$ cat src/rtl/aclk_set_pkg.sv
// Shared types and digit rules for the alarm-clock set controller.
// Latency: n/a (types and pure functions only).
// Backpressure: n/a.
package aclk_set_pkg;

  typedef enum logic [2:0] {
    IDLE    = 3'd0,
    EDIT_H1 = 3'd1,
    EDIT_H0 = 3'd2,
    EDIT_M1 = 3'd3,
    EDIT_M0 = 3'd4,
    LOAD    = 3'd5
  } state_t;

  typedef enum logic {
    TIME  = 1'b0,
    ALARM = 1'b1
  } target_t;

  typedef struct packed {
    logic [1:0] h1;
    logic [3:0] h0;
    logic [3:0] m1;
    logic [3:0] m0;
  } digits_t;

  localparam logic [3:0] H1_MAX     = 4'd2;
  localparam logic [3:0] H0_MAX     = 4'd9;
  localparam logic [3:0] H0_MAX_20H = 4'd3;
  localparam logic [3:0] M1_MAX     = 4'd5;
  localparam logic [3:0] M0_MAX     = 4'd9;

  localparam logic [1:0] CUR_H1 = 2'd0;
  localparam logic [1:0] CUR_H0 = 2'd1;
  localparam logic [1:0] CUR_M1 = 2'd2;
  localparam logic [1:0] CUR_M0 = 2'd3;

  // Wrapped increment of the digit at 'cursor'; the hour LSB range depends on h1.
  function automatic logic [3:0] next_digit(input logic [1:0] cursor,
                                            input logic [1:0] h1,
                                            input logic [3:0] value);
    logic [3:0] lim;
    case (cursor)
      CUR_H1:  lim = H1_MAX;
      CUR_H0:  lim = (h1 == H1_MAX[1:0]) ? H0_MAX_20H : H0_MAX;
      CUR_M1:  lim = M1_MAX;
      default: lim = M0_MAX;
    endcase
    return (value >= lim) ? 4'd0 : value + 4'd1;
  endfunction

  // Pull every digit of a seed into its legal range (20-23h limits the hour LSB).
  function automatic digits_t clamp_digits(input digits_t d);
    digits_t r;
    r = d;
    if ({2'b00, r.h1} > H1_MAX) r.h1 = H1_MAX[1:0];
    if (r.h1 == H1_MAX[1:0]) begin
      if (r.h0 > H0_MAX_20H) r.h0 = H0_MAX_20H;
    end else if (r.h0 > H0_MAX) begin
      r.h0 = H0_MAX;
    end
    if (r.m1 > M1_MAX) r.m1 = M1_MAX;
    if (r.m0 > M0_MAX) r.m0 = M0_MAX;
    return r;
  endfunction

  function automatic logic is_edit(input state_t s);
    return (s == EDIT_H1) || (s == EDIT_H0) || (s == EDIT_M1) || (s == EDIT_M0);
  endfunction

  // Digit under the cursor for an edit state; 0 outside editing.
  function automatic logic [1:0] cursor_of(input state_t s);
    case (s)
      EDIT_H0: return CUR_H0;
      EDIT_M1: return CUR_M1;
      EDIT_M0: return CUR_M0;
      default: return CUR_H1;
    endcase
  endfunction

endpackage

$ cat src/rtl/aclk_idle_timer.sv
// Idle counter for edit mode: flags expiry after TIMEOUT_CYC-1 un-pressed cycles.
// Latency: expired_o is a decode of the registered count (visible same cycle).
// Backpressure: none; clear_i overrides tick_i, count saturates at expiry.
module aclk_idle_timer #(
  parameter int unsigned TIMEOUT_CYC = 600,
  parameter int unsigned TMR_W       = 10
) (
  input  logic clk,
  input  logic reset,
  input  logic clear_i,
  input  logic tick_i,
  output logic expired_o
);

  localparam logic [TMR_W-1:0] LAST = TMR_W'(TIMEOUT_CYC - 1);

  logic [TMR_W-1:0] cnt_q;

  // Count idle cycles, holding at the terminal value until the owner clears it.
  always_ff @(posedge clk) begin
    if (!reset) begin
      cnt_q <= '0;
    end else if (clear_i) begin
      cnt_q <= '0;
    end else if (tick_i && !expired_o) begin
      cnt_q <= cnt_q + TMR_W'(1);
    end
  end

  assign expired_o = (cnt_q == LAST);

endmodule

$ cat src/rtl/aclk_set_ctrl.sv
// Button-driven BCD time/alarm editor feeding the alarm-clock core load ports.
// Latency: LD strobe registered, high the cycle after the committing press.
// Backpressure: none; one action per cycle, cancel > ok > next > inc.
module aclk_set_ctrl
  import aclk_set_pkg::*;
#(
  parameter int unsigned TIMEOUT_CYC = 600,
  parameter int unsigned TMR_W       = 10
) (
  input  logic       clk,
  input  logic       reset,
  input  logic       btn_set_time,
  input  logic       btn_set_alarm,
  input  logic       btn_inc,
  input  logic       btn_next,
  input  logic       btn_ok,
  input  logic       btn_cancel,
  input  logic [1:0] H_out1,
  input  logic [3:0] H_out0,
  input  logic [3:0] M_out1,
  input  logic [3:0] M_out0,
  output logic [1:0] H_in1,
  output logic [3:0] H_in0,
  output logic [3:0] M_in1,
  output logic [3:0] M_in0,
  output logic       LD_time,
  output logic       LD_alarm,
  output logic       editing,
  output logic [1:0] cursor
);

  state_t     state_q, state_d;
  target_t    target_q, target_d;
  digits_t    dig_q, dig_d;
  digits_t    bak_q, bak_d;
  digits_t    shadow_q, shadow_d;
  logic       ld_time_q, ld_time_d;
  logic       ld_alarm_q, ld_alarm_d;
  logic       editing_q, editing_d;
  logic [1:0] cursor_q, cursor_d;

  digits_t    core_dig;
  logic       any_btn;
  logic       expired;
  logic       timer_clr;
  logic [3:0] cur_val;
  logic [3:0] inc_val;

  assign core_dig  = '{h1: H_out1, h0: H_out0, m1: M_out1, m0: M_out0};
  assign any_btn   = btn_set_time | btn_set_alarm | btn_inc | btn_next | btn_ok | btn_cancel;
  // Any press while editing restarts the idle window; outside editing it is held at 0.
  assign timer_clr = !is_edit(state_q) || any_btn;

  aclk_idle_timer #(
    .TIMEOUT_CYC(TIMEOUT_CYC),
    .TMR_W      (TMR_W)
  ) u_idle_timer (
    .clk      (clk),
    .reset    (reset),
    .clear_i  (timer_clr),
    .tick_i   (1'b1),
    .expired_o(expired)
  );

  // Select the digit under the cursor, zero-extended, for the shared incrementer.
  always_comb begin
    cur_val = 4'd0;
    case (state_q)
      EDIT_H1: cur_val = {2'b00, dig_q.h1};
      EDIT_H0: cur_val = dig_q.h0;
      EDIT_M1: cur_val = dig_q.m1;
      EDIT_M0: cur_val = dig_q.m0;
      default: cur_val = 4'd0;
    endcase
  end

  assign inc_val = next_digit(cursor_of(state_q), dig_q.h1, cur_val);

  // Next-state, digit edits and registered-output precompute.
  always_comb begin
    state_d  = state_q;
    target_d = target_q;
    dig_d    = dig_q;
    bak_d    = bak_q;
    shadow_d = shadow_q;

    case (state_q)
      IDLE: begin
        if (btn_set_time) begin
          bak_d    = dig_q;
          dig_d    = clamp_digits(core_dig);
          target_d = TIME;
          state_d  = EDIT_H1;
        end else if (btn_set_alarm) begin
          bak_d    = dig_q;
          dig_d    = clamp_digits(shadow_q);
          target_d = ALARM;
          state_d  = EDIT_H1;
        end
      end

      EDIT_H1, EDIT_H0, EDIT_M1, EDIT_M0: begin
        // A timeout only aborts on a quiet cycle; any press takes precedence.
        if (btn_cancel || (expired && !any_btn)) begin
          state_d = IDLE;
          dig_d   = bak_q;
        end else if (btn_ok) begin
          state_d = LOAD;
        end else if (btn_next) begin
          case (state_q)
            EDIT_H1: state_d = EDIT_H0;
            EDIT_H0: state_d = EDIT_M1;
            EDIT_M1: state_d = EDIT_M0;
            default: state_d = LOAD;
          endcase
        end else if (btn_inc) begin
          case (state_q)
            EDIT_H1: begin
              dig_d.h1 = inc_val[1:0];
              // Rolling into the 20s must not leave an illegal hour like 24-29.
              if ((inc_val[1:0] == H1_MAX[1:0]) && (dig_q.h0 > H0_MAX_20H)) begin
                dig_d.h0 = H0_MAX_20H;
              end
            end
            EDIT_H0: dig_d.h0 = inc_val;
            EDIT_M1: dig_d.m1 = inc_val;
            default: dig_d.m0 = inc_val;
          endcase
        end
      end

      LOAD: begin
        state_d = IDLE;
        if (target_q == ALARM) shadow_d = dig_q;
      end

      default: state_d = IDLE;
    endcase

    ld_time_d  = (state_d == LOAD) && (target_d == TIME);
    ld_alarm_d = (state_d == LOAD) && (target_d == ALARM);
    editing_d  = is_edit(state_d);
    cursor_d   = is_edit(state_d) ? cursor_of(state_d) : 2'd0;
  end

  // State and output registers; reset aborts any edit without a load strobe.
  always_ff @(posedge clk) begin
    if (!reset) begin
      state_q    <= IDLE;
      target_q   <= TIME;
      dig_q      <= '0;
      bak_q      <= '0;
      shadow_q   <= '0;
      ld_time_q  <= 1'b0;
      ld_alarm_q <= 1'b0;
      editing_q  <= 1'b0;
      cursor_q   <= 2'd0;
    end else begin
      state_q    <= state_d;
      target_q   <= target_d;
      dig_q      <= dig_d;
      bak_q      <= bak_d;
      shadow_q   <= shadow_d;
      ld_time_q  <= ld_time_d;
      ld_alarm_q <= ld_alarm_d;
      editing_q  <= editing_d;
      cursor_q   <= cursor_d;
    end
  end

  assign H_in1    = dig_q.h1;
  assign H_in0    = dig_q.h0;
  assign M_in1    = dig_q.m1;
  assign M_in0    = dig_q.m0;
  assign LD_time  = ld_time_q;
  assign LD_alarm = ld_alarm_q;
  assign editing  = editing_q;
  assign cursor   = cursor_q;

endmodule

$ cat config.mk
export PLATFORM = asap7
export DESIGN_NAME = aclk_set_ctrl
export DESIGN_NICKNAME = d
export VERILOG_FILES = /design/src/rtl/aclk_set_pkg.sv /design/src/rtl/aclk_idle_timer.sv /design/src/rtl/aclk_set_ctrl.sv
export SDC_FILE = /design/constraint.sdc
export NUM_CORES = 1
export LEC_CHECK = 0
export BUFFER_PORTS_ARGS = -buffer_cell BUFx2_ASAP7_75t_R
export CORE_ASPECT_RATIO = 1.75
export CORE_MARGIN = 2.5
export CORE_UTILIZATION = 40
export CORNER = BC
export DETAILED_ROUTE_END_ITERATION = 6
export PLACE_DENSITY_LB_ADDON = 0.3
export SYNTH_ARGS = -nofsm -noshare
export SYNTH_HDL_FRONTEND = slang
export SYNTH_SLANG_ARGS = --single-unit
$ cat constraint.sdc
# times in ps, capacitances in fF
create_clock -name clk -period 400 [get_ports clk]
set_input_delay 120 -clock clk [delete_from_list [all_inputs] [get_ports clk]]
set_output_delay 120 -clock clk [all_outputs]
set_load 5 [all_outputs]
==> flow_summary.toml, run 1 <==
[drt]
vias = 4066
wl_per_cell_um = 2.22
ant_nets = 0
initialDrtViolationCount = 104
dr.pass1.iters = 4
drc = 0
totalWireLength_mm = 1.28
routed_via_density = 7.05

[die]
ios = 41
placeableCoreArea_sq_um = 128
die_w_um = 13.7
start_util_pct = 41.5
die_h_um = 20.3
dieArea_sq_um = 278
placementRows = 55

[synthesis]
ys_seq_area_share_pct = 33.4
yosysTopAreaCellShare_pct = 33.4
synth_area_leaders = "DFFHQNx1 33%, OA211x2 9.6%, NAND2x1 7.1%"
syn_inst = 441
post-synth-top-area-cell = "DFFHQNx1"
yosys_warnings = 1
syn_area_sq_um = 53.2
synth_fp_nets = 463
yosysUniqueCellTypes = 38
syn_avg_cell_area_sq_um = 0.121
ys_ff_latch = 61

[layout]
drive_gt1_share_pct = 36.2
mostFrequentLayoutCells = "61 x DFFHQNx1, 53 x INVx1, 44 x OA211x2, 43 x NAND2x1, 41 x BUFx2"
areaGrowthSynthToFinish_pct = 10.4
diodes = 0
nNetsFinal = 485
final_common_cell = "DFFHQNx1"
design_area_sq_um = 58.7

[worst_setup_path]
cpPeakStageDelay_ps = 42
critPathMaxFanout = 14
criticalPathCategory = "primary input to flip-flop"
end_kind = "flip-flop"
critPathLaunch = "btn_set_time"
r2r-start = "state_q[2]"
critPathRequiredTime_ps = 443
start_kind = "primary input"
critPathSlowestCell = "AOI21x1"
worstPathArrival_ps = 339
critPathTopFamily = "simple AND/OR/NAND/NOR gates"
crit_chain = "BUFx2 > OR2x2 > NOR2x1 > AOI21x1 > NAND2x1 > AND2x4 > OA211x2 > AO32x1"
crit_buf_inv = 1

[run_status]
status = "completed"

[cts]
cts-resized-gates = 0
clk_latency_ps = 47
cts_made_buffers = 9
h-tree-depth = 3
cts_tree = "done"
clk_pin_slew_ps = 17
cts_root_buffer = "BUFx4"
hold_buffers = 0
clock_sinks = 61
post-cts-setup-buffers = 0
clockBufferDepth = 2

[grt]
grt_pass1_wl_mm = 1.98
grt_pass1_vias = 3805
overflow = 0
grt_max_degree = 58
grtUsageTotal_pct = 5.56

[timing]
period_share_pct = 73.9
worst_slew_pin_slew_ps = 178
setup_viol = 0
drv_slew = 0
fmax_mhz = 3380
fin_tns_setup_ps = 0
report.final.hold_viol_count = 0
min_period_ps = 296
clock_skew_ps = 3.40
relSlewSlack_pct = 44.5
rsz0062_at_grt = "false"

[power]
ir_drop_mv = 2.14
power_density_nw_per_um2 = 10600
leakage_uw = 0.0372

[place]
dpl_cell_area_sq_um = 57.0
numPortBuffers = 40
hpwl_mm = 1.02
gp_congestion = 0.572

[flow_run]
drv_cap = 0

[worst_hold_path]
hp-start = "u_idle_timer.cnt_q[7]"
worstHoldPathType = "flip-flop to flip-flop"
-- worst paths after layout --
check / cells past startpoint / to / slack (ps)
min reg2reg: 2 / u_idle_timer.cnt_q[7] / 49
max reg2reg: 8 / M_in0[0] / 112
min: 2 / u_idle_timer.cnt_q[7] / 49
max: 8 / M_in0[1] / 104
-- final cells by class --
| class | instances | area [sq um] |
|---|---|---|
| flip-flops and latches | 61 | 17.8 |
| inverters | 57 | 2.57 |
| fillers | 679 | 69.6 |
| clock inverters | 2 | 0.175 |
| clock buffers | 13 | 1.57 |
| repair buffers | 40 | 2.92 |
| well taps | 110 | 3.21 |
| multi-input cells | 294 | 30.5 |
-- stage by stage --
stage / std cells / setup WS, ps / utilization [%] / hold slack [ps] / total power, uW
detailed placement: 562 / 52.6 / 44.4 / 48.2 / 443
global placement: 562 / 56.3 / 44.4 / 47.6 / 442
finish: 577 / 104 / 45.8 / 48.9 / 624
global route: 577 / 99.4 / 45.8 / 50.3 / 639
CTS: 577 / 108 / 45.8 / 48.7 / 624
floorplan: 441 / 101 / - / 46.2 / 415
-- synthesized netlist by cell type --
master    number
AND3x2         1
AO221x2        1
XNOR2x2        5
OR2x2          8
DFFHQNx1      61
AO32x1        12
OA21x2        18
NAND2x1       43
AND2x2        22
AND5x1         2
BUFx2         24
OAI21x1        4
OR3x1         25
BUFx3          2
OA22x2         2
NOR3x1         1
AND2x4         1
AOI21x1        9
AO22x1         3
AOI211x1       1
BUFx6f         3
AO21x1        30
AO31x2         2
OR4x1          6
INVx3          1
AO221x1        7
AND3x1        24
INVx1         53
OA211x2       44
OR2x6          1
NOR2x1         7
XOR2x2         2
AO21x2         1
AO222x2        1
AND5x2         1
AND4x1         9
INVx2          3
OAI22x1        1
-- metal layers --
layer	wire (um)	share of wire, %	track usage (%)
M2	398	31	9.18
M7	0	0	0
M3	722	56	13.1
M6	0	0	0
M4	81	6.3	1.84
M5	76	5.9	2.50
-- state kept, by name, indices dropped and copies added (netlist names) --
register / cells
H_in0: 4
u_idle_timer.cnt_q: 10
M_in1: 4
H_in1: 2
bak_q: 14
editing: 1
cursor: 2
M_in0: 4
target_q: 1
LD_time: 1
state_q: 3
shadow_q: 14
LD_alarm: 1
-- where the power goes --
part           switching [uW]  total, uW  internal (uW)
Clock                    88.9        188           99.4
Combinational            89.7        163           72.8
Sequential               17.6        273            255
Total                     196        624            428
-- worst register-to-register path: stages, from the launching register on --
cell      delay, ps
DFFHQNx1         75
INVx2            29
OR4x1            36
AND3x2           23
AO32x1           28
AO32x1           26
OA211x2          27
OR3x1            22
AO32x1           22
-- cell families after synthesis --
| group | share of synthesized area [%] |
|---|---|
| AO/OA/AOI/OAI | 29.0 |
| XOR/XNOR | 2.11 |
| buffers and inverters | 9.26 |
| flip-flops | 33.4 |
| AND/OR/NAND/NOR | 26.2 |
Note: power is estimated with default switching activity, not from simulation.
==> run 2, diff against run 1 <==
--- a/config.mk
+++ b/config.mk
@@ -5,6 +5,7 @@
 export SDC_FILE = /design/constraint.sdc
 export NUM_CORES = 1
 export LEC_CHECK = 0
+export ABC_AREA = 1
 export BUFFER_PORTS_ARGS = -buffer_cell BUFx2_ASAP7_75t_R
 export CORE_ASPECT_RATIO = 1.75
 export CORE_MARGIN = 2.5
==> constraint.sdc (replaced) <==
# times in ps, capacitances in fF
create_clock -name clk -period 290 [get_ports clk]
set_input_delay 87 -clock clk [delete_from_list [all_inputs] [get_ports clk]]
set_output_delay 87 -clock clk [all_outputs]
set_load 5 [all_outputs]
==> run 2 against run 1 <==
Net effect:
- largest cell class unchanged
- die area rose by 3.2%
- critical endpoint is now H_in0[3]
- clock-buffer cell count rose by 1
- via count rose by 1.0%
- synthesized area rose by 4.6%
==> flow_summary.toml, run 2 <==
[die]
ios = 41
die_w_um = 13.9
start_util_pct = 40.8
placementRows = 57
placeableCoreArea_sq_um = 136
die_h_um = 20.6
dieArea_sq_um = 287

[synthesis]
post-synth-top-area-cell = "DFFHQNx1"
yosys_warnings = 1
synth_area_leaders = "DFFHQNx1 32%, NAND2x1 7.1%, AOI21x1 6.7%"
syn_inst = 470
async_flop_share_pct = 0
yosysTopAreaCellShare_pct = 32.0
ys_seq_area_share_pct = 32.0
ys_ff_latch = 61
synth_fp_nets = 492
ys_top_cells_by_count = "77 x INVx1, 61 x DFFHQNx1, 45 x NAND2x1"
yosysUniqueCellTypes = 29
ys.flop_type = "DFFHQNx1"
syn_area_sq_um = 55.6
post-synth-top-count-cell = "INVx1"
syn_avg_cell_area_sq_um = 0.118

[timing]
setup_slack_ps = 17.6
fmax_mhz = 3670
fin_tns_setup_ps = 0
drv_slew = 0
rsz0062_at_grt = "false"
report.final.hold_viol_count = 0
min_period_ps = 272
worst_slew_pin_slew_ps = 102
setup_viol = 0
clock_skew_ps = 3.30
period_share_pct = 93.9
relSlewSlack_pct = 68.1

[place]
dpl_cell_area_sq_um = 62.2
gp_congestion = 0.572
pre_cts_ws_ps = 1.07
hpwl_mm = 1.00
numPortBuffers = 40

[power]
p_total_uw = 949
p_int_uw = 621
power_frac_clock_pct = 27.8
power_density_nw_per_um2 = 14800
ir_drop_mv = 3.61
p_seq_share_pct = 39.9
pwr-share-comb_pct = 32.2
p_switching_uw = 328
leakage_uw = 0.0382
swShare_pct = 34.5

[layout]
areaGrowthSynthToFinish_pct = 15.1
mostFrequentLayoutCells = "77 x INVx1, 60 x DFFHQNx1, 45 x NAND2x1, 41 x BUFx2, 35 x NOR2x1"
diodes = 0
reg_top3 = "bak_q: 14 flops, shadow_q: 14 flops, u_idle_timer.cnt_q: 10 flops"
design_area_sq_um = 64.1
final_common_cell = "INVx1"
drive_gt1_share_pct = 32.8
fill_cells = 737
nNetsFinal = 545

[drt]
vias = 4108
routed_via_density = 6.40
initialDrtViolationCount = 74
wl_per_cell_um = 1.95
drc = 0
ant_nets = 0
totalWireLength_mm = 1.25
dr.pass1.iters = 4

[cts]
clk_pin_slew_ps = 17
clockBufferDepth = 2
cts_made_buffers = 9
clock_sinks = 61
cts_tree = "done"
hold_buffers = 0
cts_root_buffer = "BUFx4"
clk_latency_ps = 46
h-tree-depth = 3

[grt]
grtUsagem2_pct = 9.30
top_usage_layer = "M3"
grtUsagem4_pct = 1.58
grtUsageTotal_pct = 5.25
overflow = 0
grt_pass1_vias = 3948
grt_pass1_wl_mm = 1.94
grt_use_m3_pct = 12.1
grt_max_degree = 35

[worst_setup_path]
critPathCapture = "H_in0[3]"
start_kind = "flip-flop"
critPathMaxFanout = 7
crit_chain = "NOR2x1 > NAND2x2 > NOR2x1 > AOI211x1 > OAI21x1 > OAI21x1 > NAND2x2 > AOI21x1 > NAND2x1 > AOI21x1 > OAI21x1 > NOR2x2"
reg2reg_to = "H_in0[3]"
critPathRequiredTime_ps = 327
cpPeakStageDelay_ps = 57
end_kind = "flip-flop"
critPathLaunch = "state_q[0]"
worstRegToRegCells = 12
reg2reg_setup_slack_ps = 18
criticalPathCategory = "flip-flop to flip-flop"
worstPathArrival_ps = 310
r2r-start = "state_q[0]"
cpMostUsedCell = "OAI21x1"
critPathSlowestCell = "DFFHQNx2"

[run_status]
status = "completed"

[flow_run]
drv_cap = 0

[worst_hold_path]
worstHoldPathType = "flip-flop to flip-flop"
==> run 2: power by group through the flow <==
| stage | sequential, uW | clock [uW] | combinational, uW |
|---|---|---|---|
| after floorplan | 386 | 0 | 246 |
| after global placement | 389 | 0 | 305 |
| after detailed placement | 390 | 0 | 306 |
| after CTS | 379 | 266 | 307 |
| after global routing | 380 | 276 | 319 |
| final | 379 | 264 | 306 |
==> run 2: layout make-up <==
cell class,instances,area [sq um],area share [%]
Multi-Input combinational cell,307,32.6,50.8
Sequential cell,61,17.8,27.8
Timing Repair Buffer,61,4.81,7.51
Inverter,83,3.72,5.80
Tap cell,114,3.32,5.19
Clock buffer,14,1.69,2.64
Clock inverter,2,0.146,0.228
==> run 2: worst max-delay path: cells and delay by family, from the launching register on <==
kind / cells / cell delay, ps
AND/OR/NAND/NOR: 6 / 97
AO/OA/AOI/OAI: 6 / 106
flip-flops: 1 / 57
==> run 2: cell families (layout without fill, tap and decap cells) <==
family	Yosys count	count (layout)	synth area share, %
DFF	61	61	32.0
AOI/OAI and AO/OA	157	157	31.1
xor gates and xnor gates	4	4	1.18
buffers and inverters	102	160	9.51
and+or+nand+nor	146	146	26.2
==> run 2: worst min path at each step <==
stage / start / to / slack, ps / cells after the start
finish: bak_q[11] / bak_q[11] / 36 / 1
global route: bak_q[5] / bak_q[5] / 37 / 1
CTS: bak_q[11] / bak_q[11] / 36 / 1
detailed placement: bak_q[11] / bak_q[11] / 36 / 1
global placement: bak_q[1] / bak_q[1] / 35 / 1
floorplan: bak_q[8] / bak_q[8] / 34 / 1
==> run 2: per-layer routing <==
| layer | wire [um] | vias to the layer above | share of wire (%) |
|---|---|---|---|
| M1 | - | 1653 | - |
| M2 | 418 | 2262 | 33 |
| M3 | 702 | 151 | 56 |
| M5 | 55 | 0 | 4.4 |
| M6 | 0 | 0 | 0 |
| M7 | 0 | - | 0 |
| M4 | 74 | 42 | 5.9 |
==> run 2: through the flow <==
stage               hold slack [ps]  std cells  utilization [%]
floorplan                      34.3        470                -
global placement               35.2        626             45.6
detailed placement             35.5        626             45.6
CTS                            35.8        642             47.0
global route                   37.2        642             47.0
finish                         35.9        642             47.0
==> run 2: what timing repair did <==
action                                  CTS  global route
resized for setup                         0             1
endpoints found under the setup margin    0             5
setup buffers                             0             0
==> run 3, diff against run 2 <==
--- a/config.mk
+++ b/config.mk
@@ -7,7 +7,6 @@
 export LEC_CHECK = 0
 export ABC_AREA = 1
 export BUFFER_PORTS_ARGS = -buffer_cell BUFx2_ASAP7_75t_R
-export CORE_ASPECT_RATIO = 1.75
 export CORE_MARGIN = 2.5
 export CORE_UTILIZATION = 40
 export CORNER = BC
==> run 3 against run 2 <==
Net effect:
- flip-flop and latch count unchanged
- global-route usage rose by 0.18 points
- die area shrank 1.6%
- largest cell class unchanged
- setup slack better by 5.6 ps
==> flow_summary.toml, run 3 (synthesis results as in run 2) <==
[run_status]
status = "completed"

[worst_setup_path]
critPathRequiredTime_ps = 324
cpPeakStageDelay_ps = 52
critPathSlowestCell = "DFFHQNx1"
crit_buf_inv = 1
worstPathArrival_ps = 300
critPathTopFamily = "simple AND/OR/NAND/NOR gates"
end_kind = "flip-flop"
start_kind = "flip-flop"
crit_chain = "INVx1 > NOR2x1 > NAND3x1 > NAND2x2 > NOR2x2 > NOR2x2 > NOR2x2 > OAI21x1 > NAND2x1 > NAND2x2 > NOR2x2 > OAI21x1 > AOI21x1"
critPathMaxFanout = 5
criticalPathCategory = "flip-flop to flip-flop"
cpMostUsedCell = "NOR2x2"

[drt]
dr.pass1.iters = 4
drc = 0
ant_nets = 0
wl_per_cell_um = 2.00
totalWireLength_mm = 1.22
routed_via_density = 6.73
vias = 4106
initialDrtViolationCount = 100

[cts]
cts-resized-gates = 0
clockBufferDepth = 2
post-cts-setup-buffers = 0
cts_root_buffer = "BUFx4"
cts_made_buffers = 9
clock_sinks = 61
hold_buffers = 0
clk_pin_slew_ps = 16
h-tree-depth = 3
clk_latency_ps = 47
cts_tree = "done"

[layout]
ff_latch_area_sq_um = 17.8
nNetsFinal = 543
final_common_cell = "INVx1"
diodes = 0
areaGrowthSynthToFinish_pct = 14.2
design_area_sq_um = 63.5
multi_input_area_sq_um = 32.6
mostFrequentLayoutCells = "77 x INVx1, 61 x DFFHQNx1, 45 x NAND2x1, 40 x BUFx2, 35 x NOR2x1"
fill_cells = 688
utilization_pct = 47.8
reg_top3 = "bak_q: 14 flops, shadow_q: 14 flops, u_idle_timer.cnt_q: 10 flops"
drive_gt1_share_pct = 32.3

[grt]
grtUsageTotal_pct = 5.43
grt_max_degree = 28
overflow = 0
grt_pass1_vias = 3869
grt_pass1_wl_mm = 1.94

[timing]
rsz0062_at_grt = "false"
min_period_ps = 267
drv_slew = 0
setup_viol = 0
fin_tns_setup_ps = 0
worst_slew_pin_slew_ps = 97.8
period_share_pct = 92.0
report.final.hold_viol_count = 0
relSlewSlack_pct = 69.4
fmax_mhz = 3750
clock_skew_ps = 2.93

[die]
die_w_um = 16.8
placeableCoreArea_sq_um = 133
placementRows = 42
dieArea_sq_um = 282
start_util_pct = 41.9
ios = 41
die_h_um = 16.8

[place]
hpwl_um = 960
numPortBuffers = 40
gp_congestion = 0.557
dpl_cell_area_sq_um = 61.2

[power]
power_density_nw_per_um2 = 15800
ir_drop_mv = 3.00
p_total_uw = 1010
leakage_uw = 0.0389

[flow_run]
drv_cap = 0

[worst_hold_path]
worstHoldPathType = "flip-flop to flip-flop"
[run 3: worst reg2reg max path, stage by stage, from the launching register on]
cell,delay [ps]
DFFHQNx1,52
INVx1,22
NOR2x1,19
NAND3x1,18
NAND2x2,11
NOR2x2,18
NOR2x2,18
NOR2x2,11
OAI21x1,14
NAND2x1,28
NAND2x2,12
NOR2x2,13
OAI21x1,10
AOI21x1,9
[run 3: worst paths after layout]
kind / from / endpoint / depth (start not counted) / slack [ps]
max: state_q[1] / M_in1[0] / 13 / 23
min: bak_q[13] / bak_q[13] / 1 / 36
max reg2reg: state_q[1] / M_in1[0] / 13 / 23
min reg2reg: bak_q[13] / bak_q[13] / 1 / 36
[run 3: cell type report]
cell class                      instances  area share, %
Timing Repair Buffer                   59           7.39
Tap cell                               84           3.85
Clock buffer                           16           3.65
Sequential cell                        61           28.0
Multi-Input combinational cell        307           51.3
Inverter                               83           5.85
[run 3: power by group]
part	switching (uW)	internal, uW	leakage [uW]
clock	121	205	0.00200
combinational	188	114	0.0270
sequential	17.5	360	0.00994
[run 3: through the flow]
step	worst slack, ps	hold slack, ps	cells
after detailed placement	1.59	35.8	594
after global routing	11.3	37.1	610
after global placement	6.02	35.2	594
final	23.2	35.9	610
after floorplan	2.05	34.3	470
after CTS	24.9	36.1	610
[run 3: metal layers]
| layer | up-vias | track usage [%] | wire length (um) |
|---|---|---|---|
| M7 | - | 0 | 0 |
| M6 | 0 | 0 | 0 |
| M5 | 0 | 1.74 | 32 |
| M4 | 29 | 2.93 | 148 |
| M3 | 207 | 10.1 | 549 |
| M2 | 2222 | 11.8 | 489 |
| M1 | 1648 | - | - |
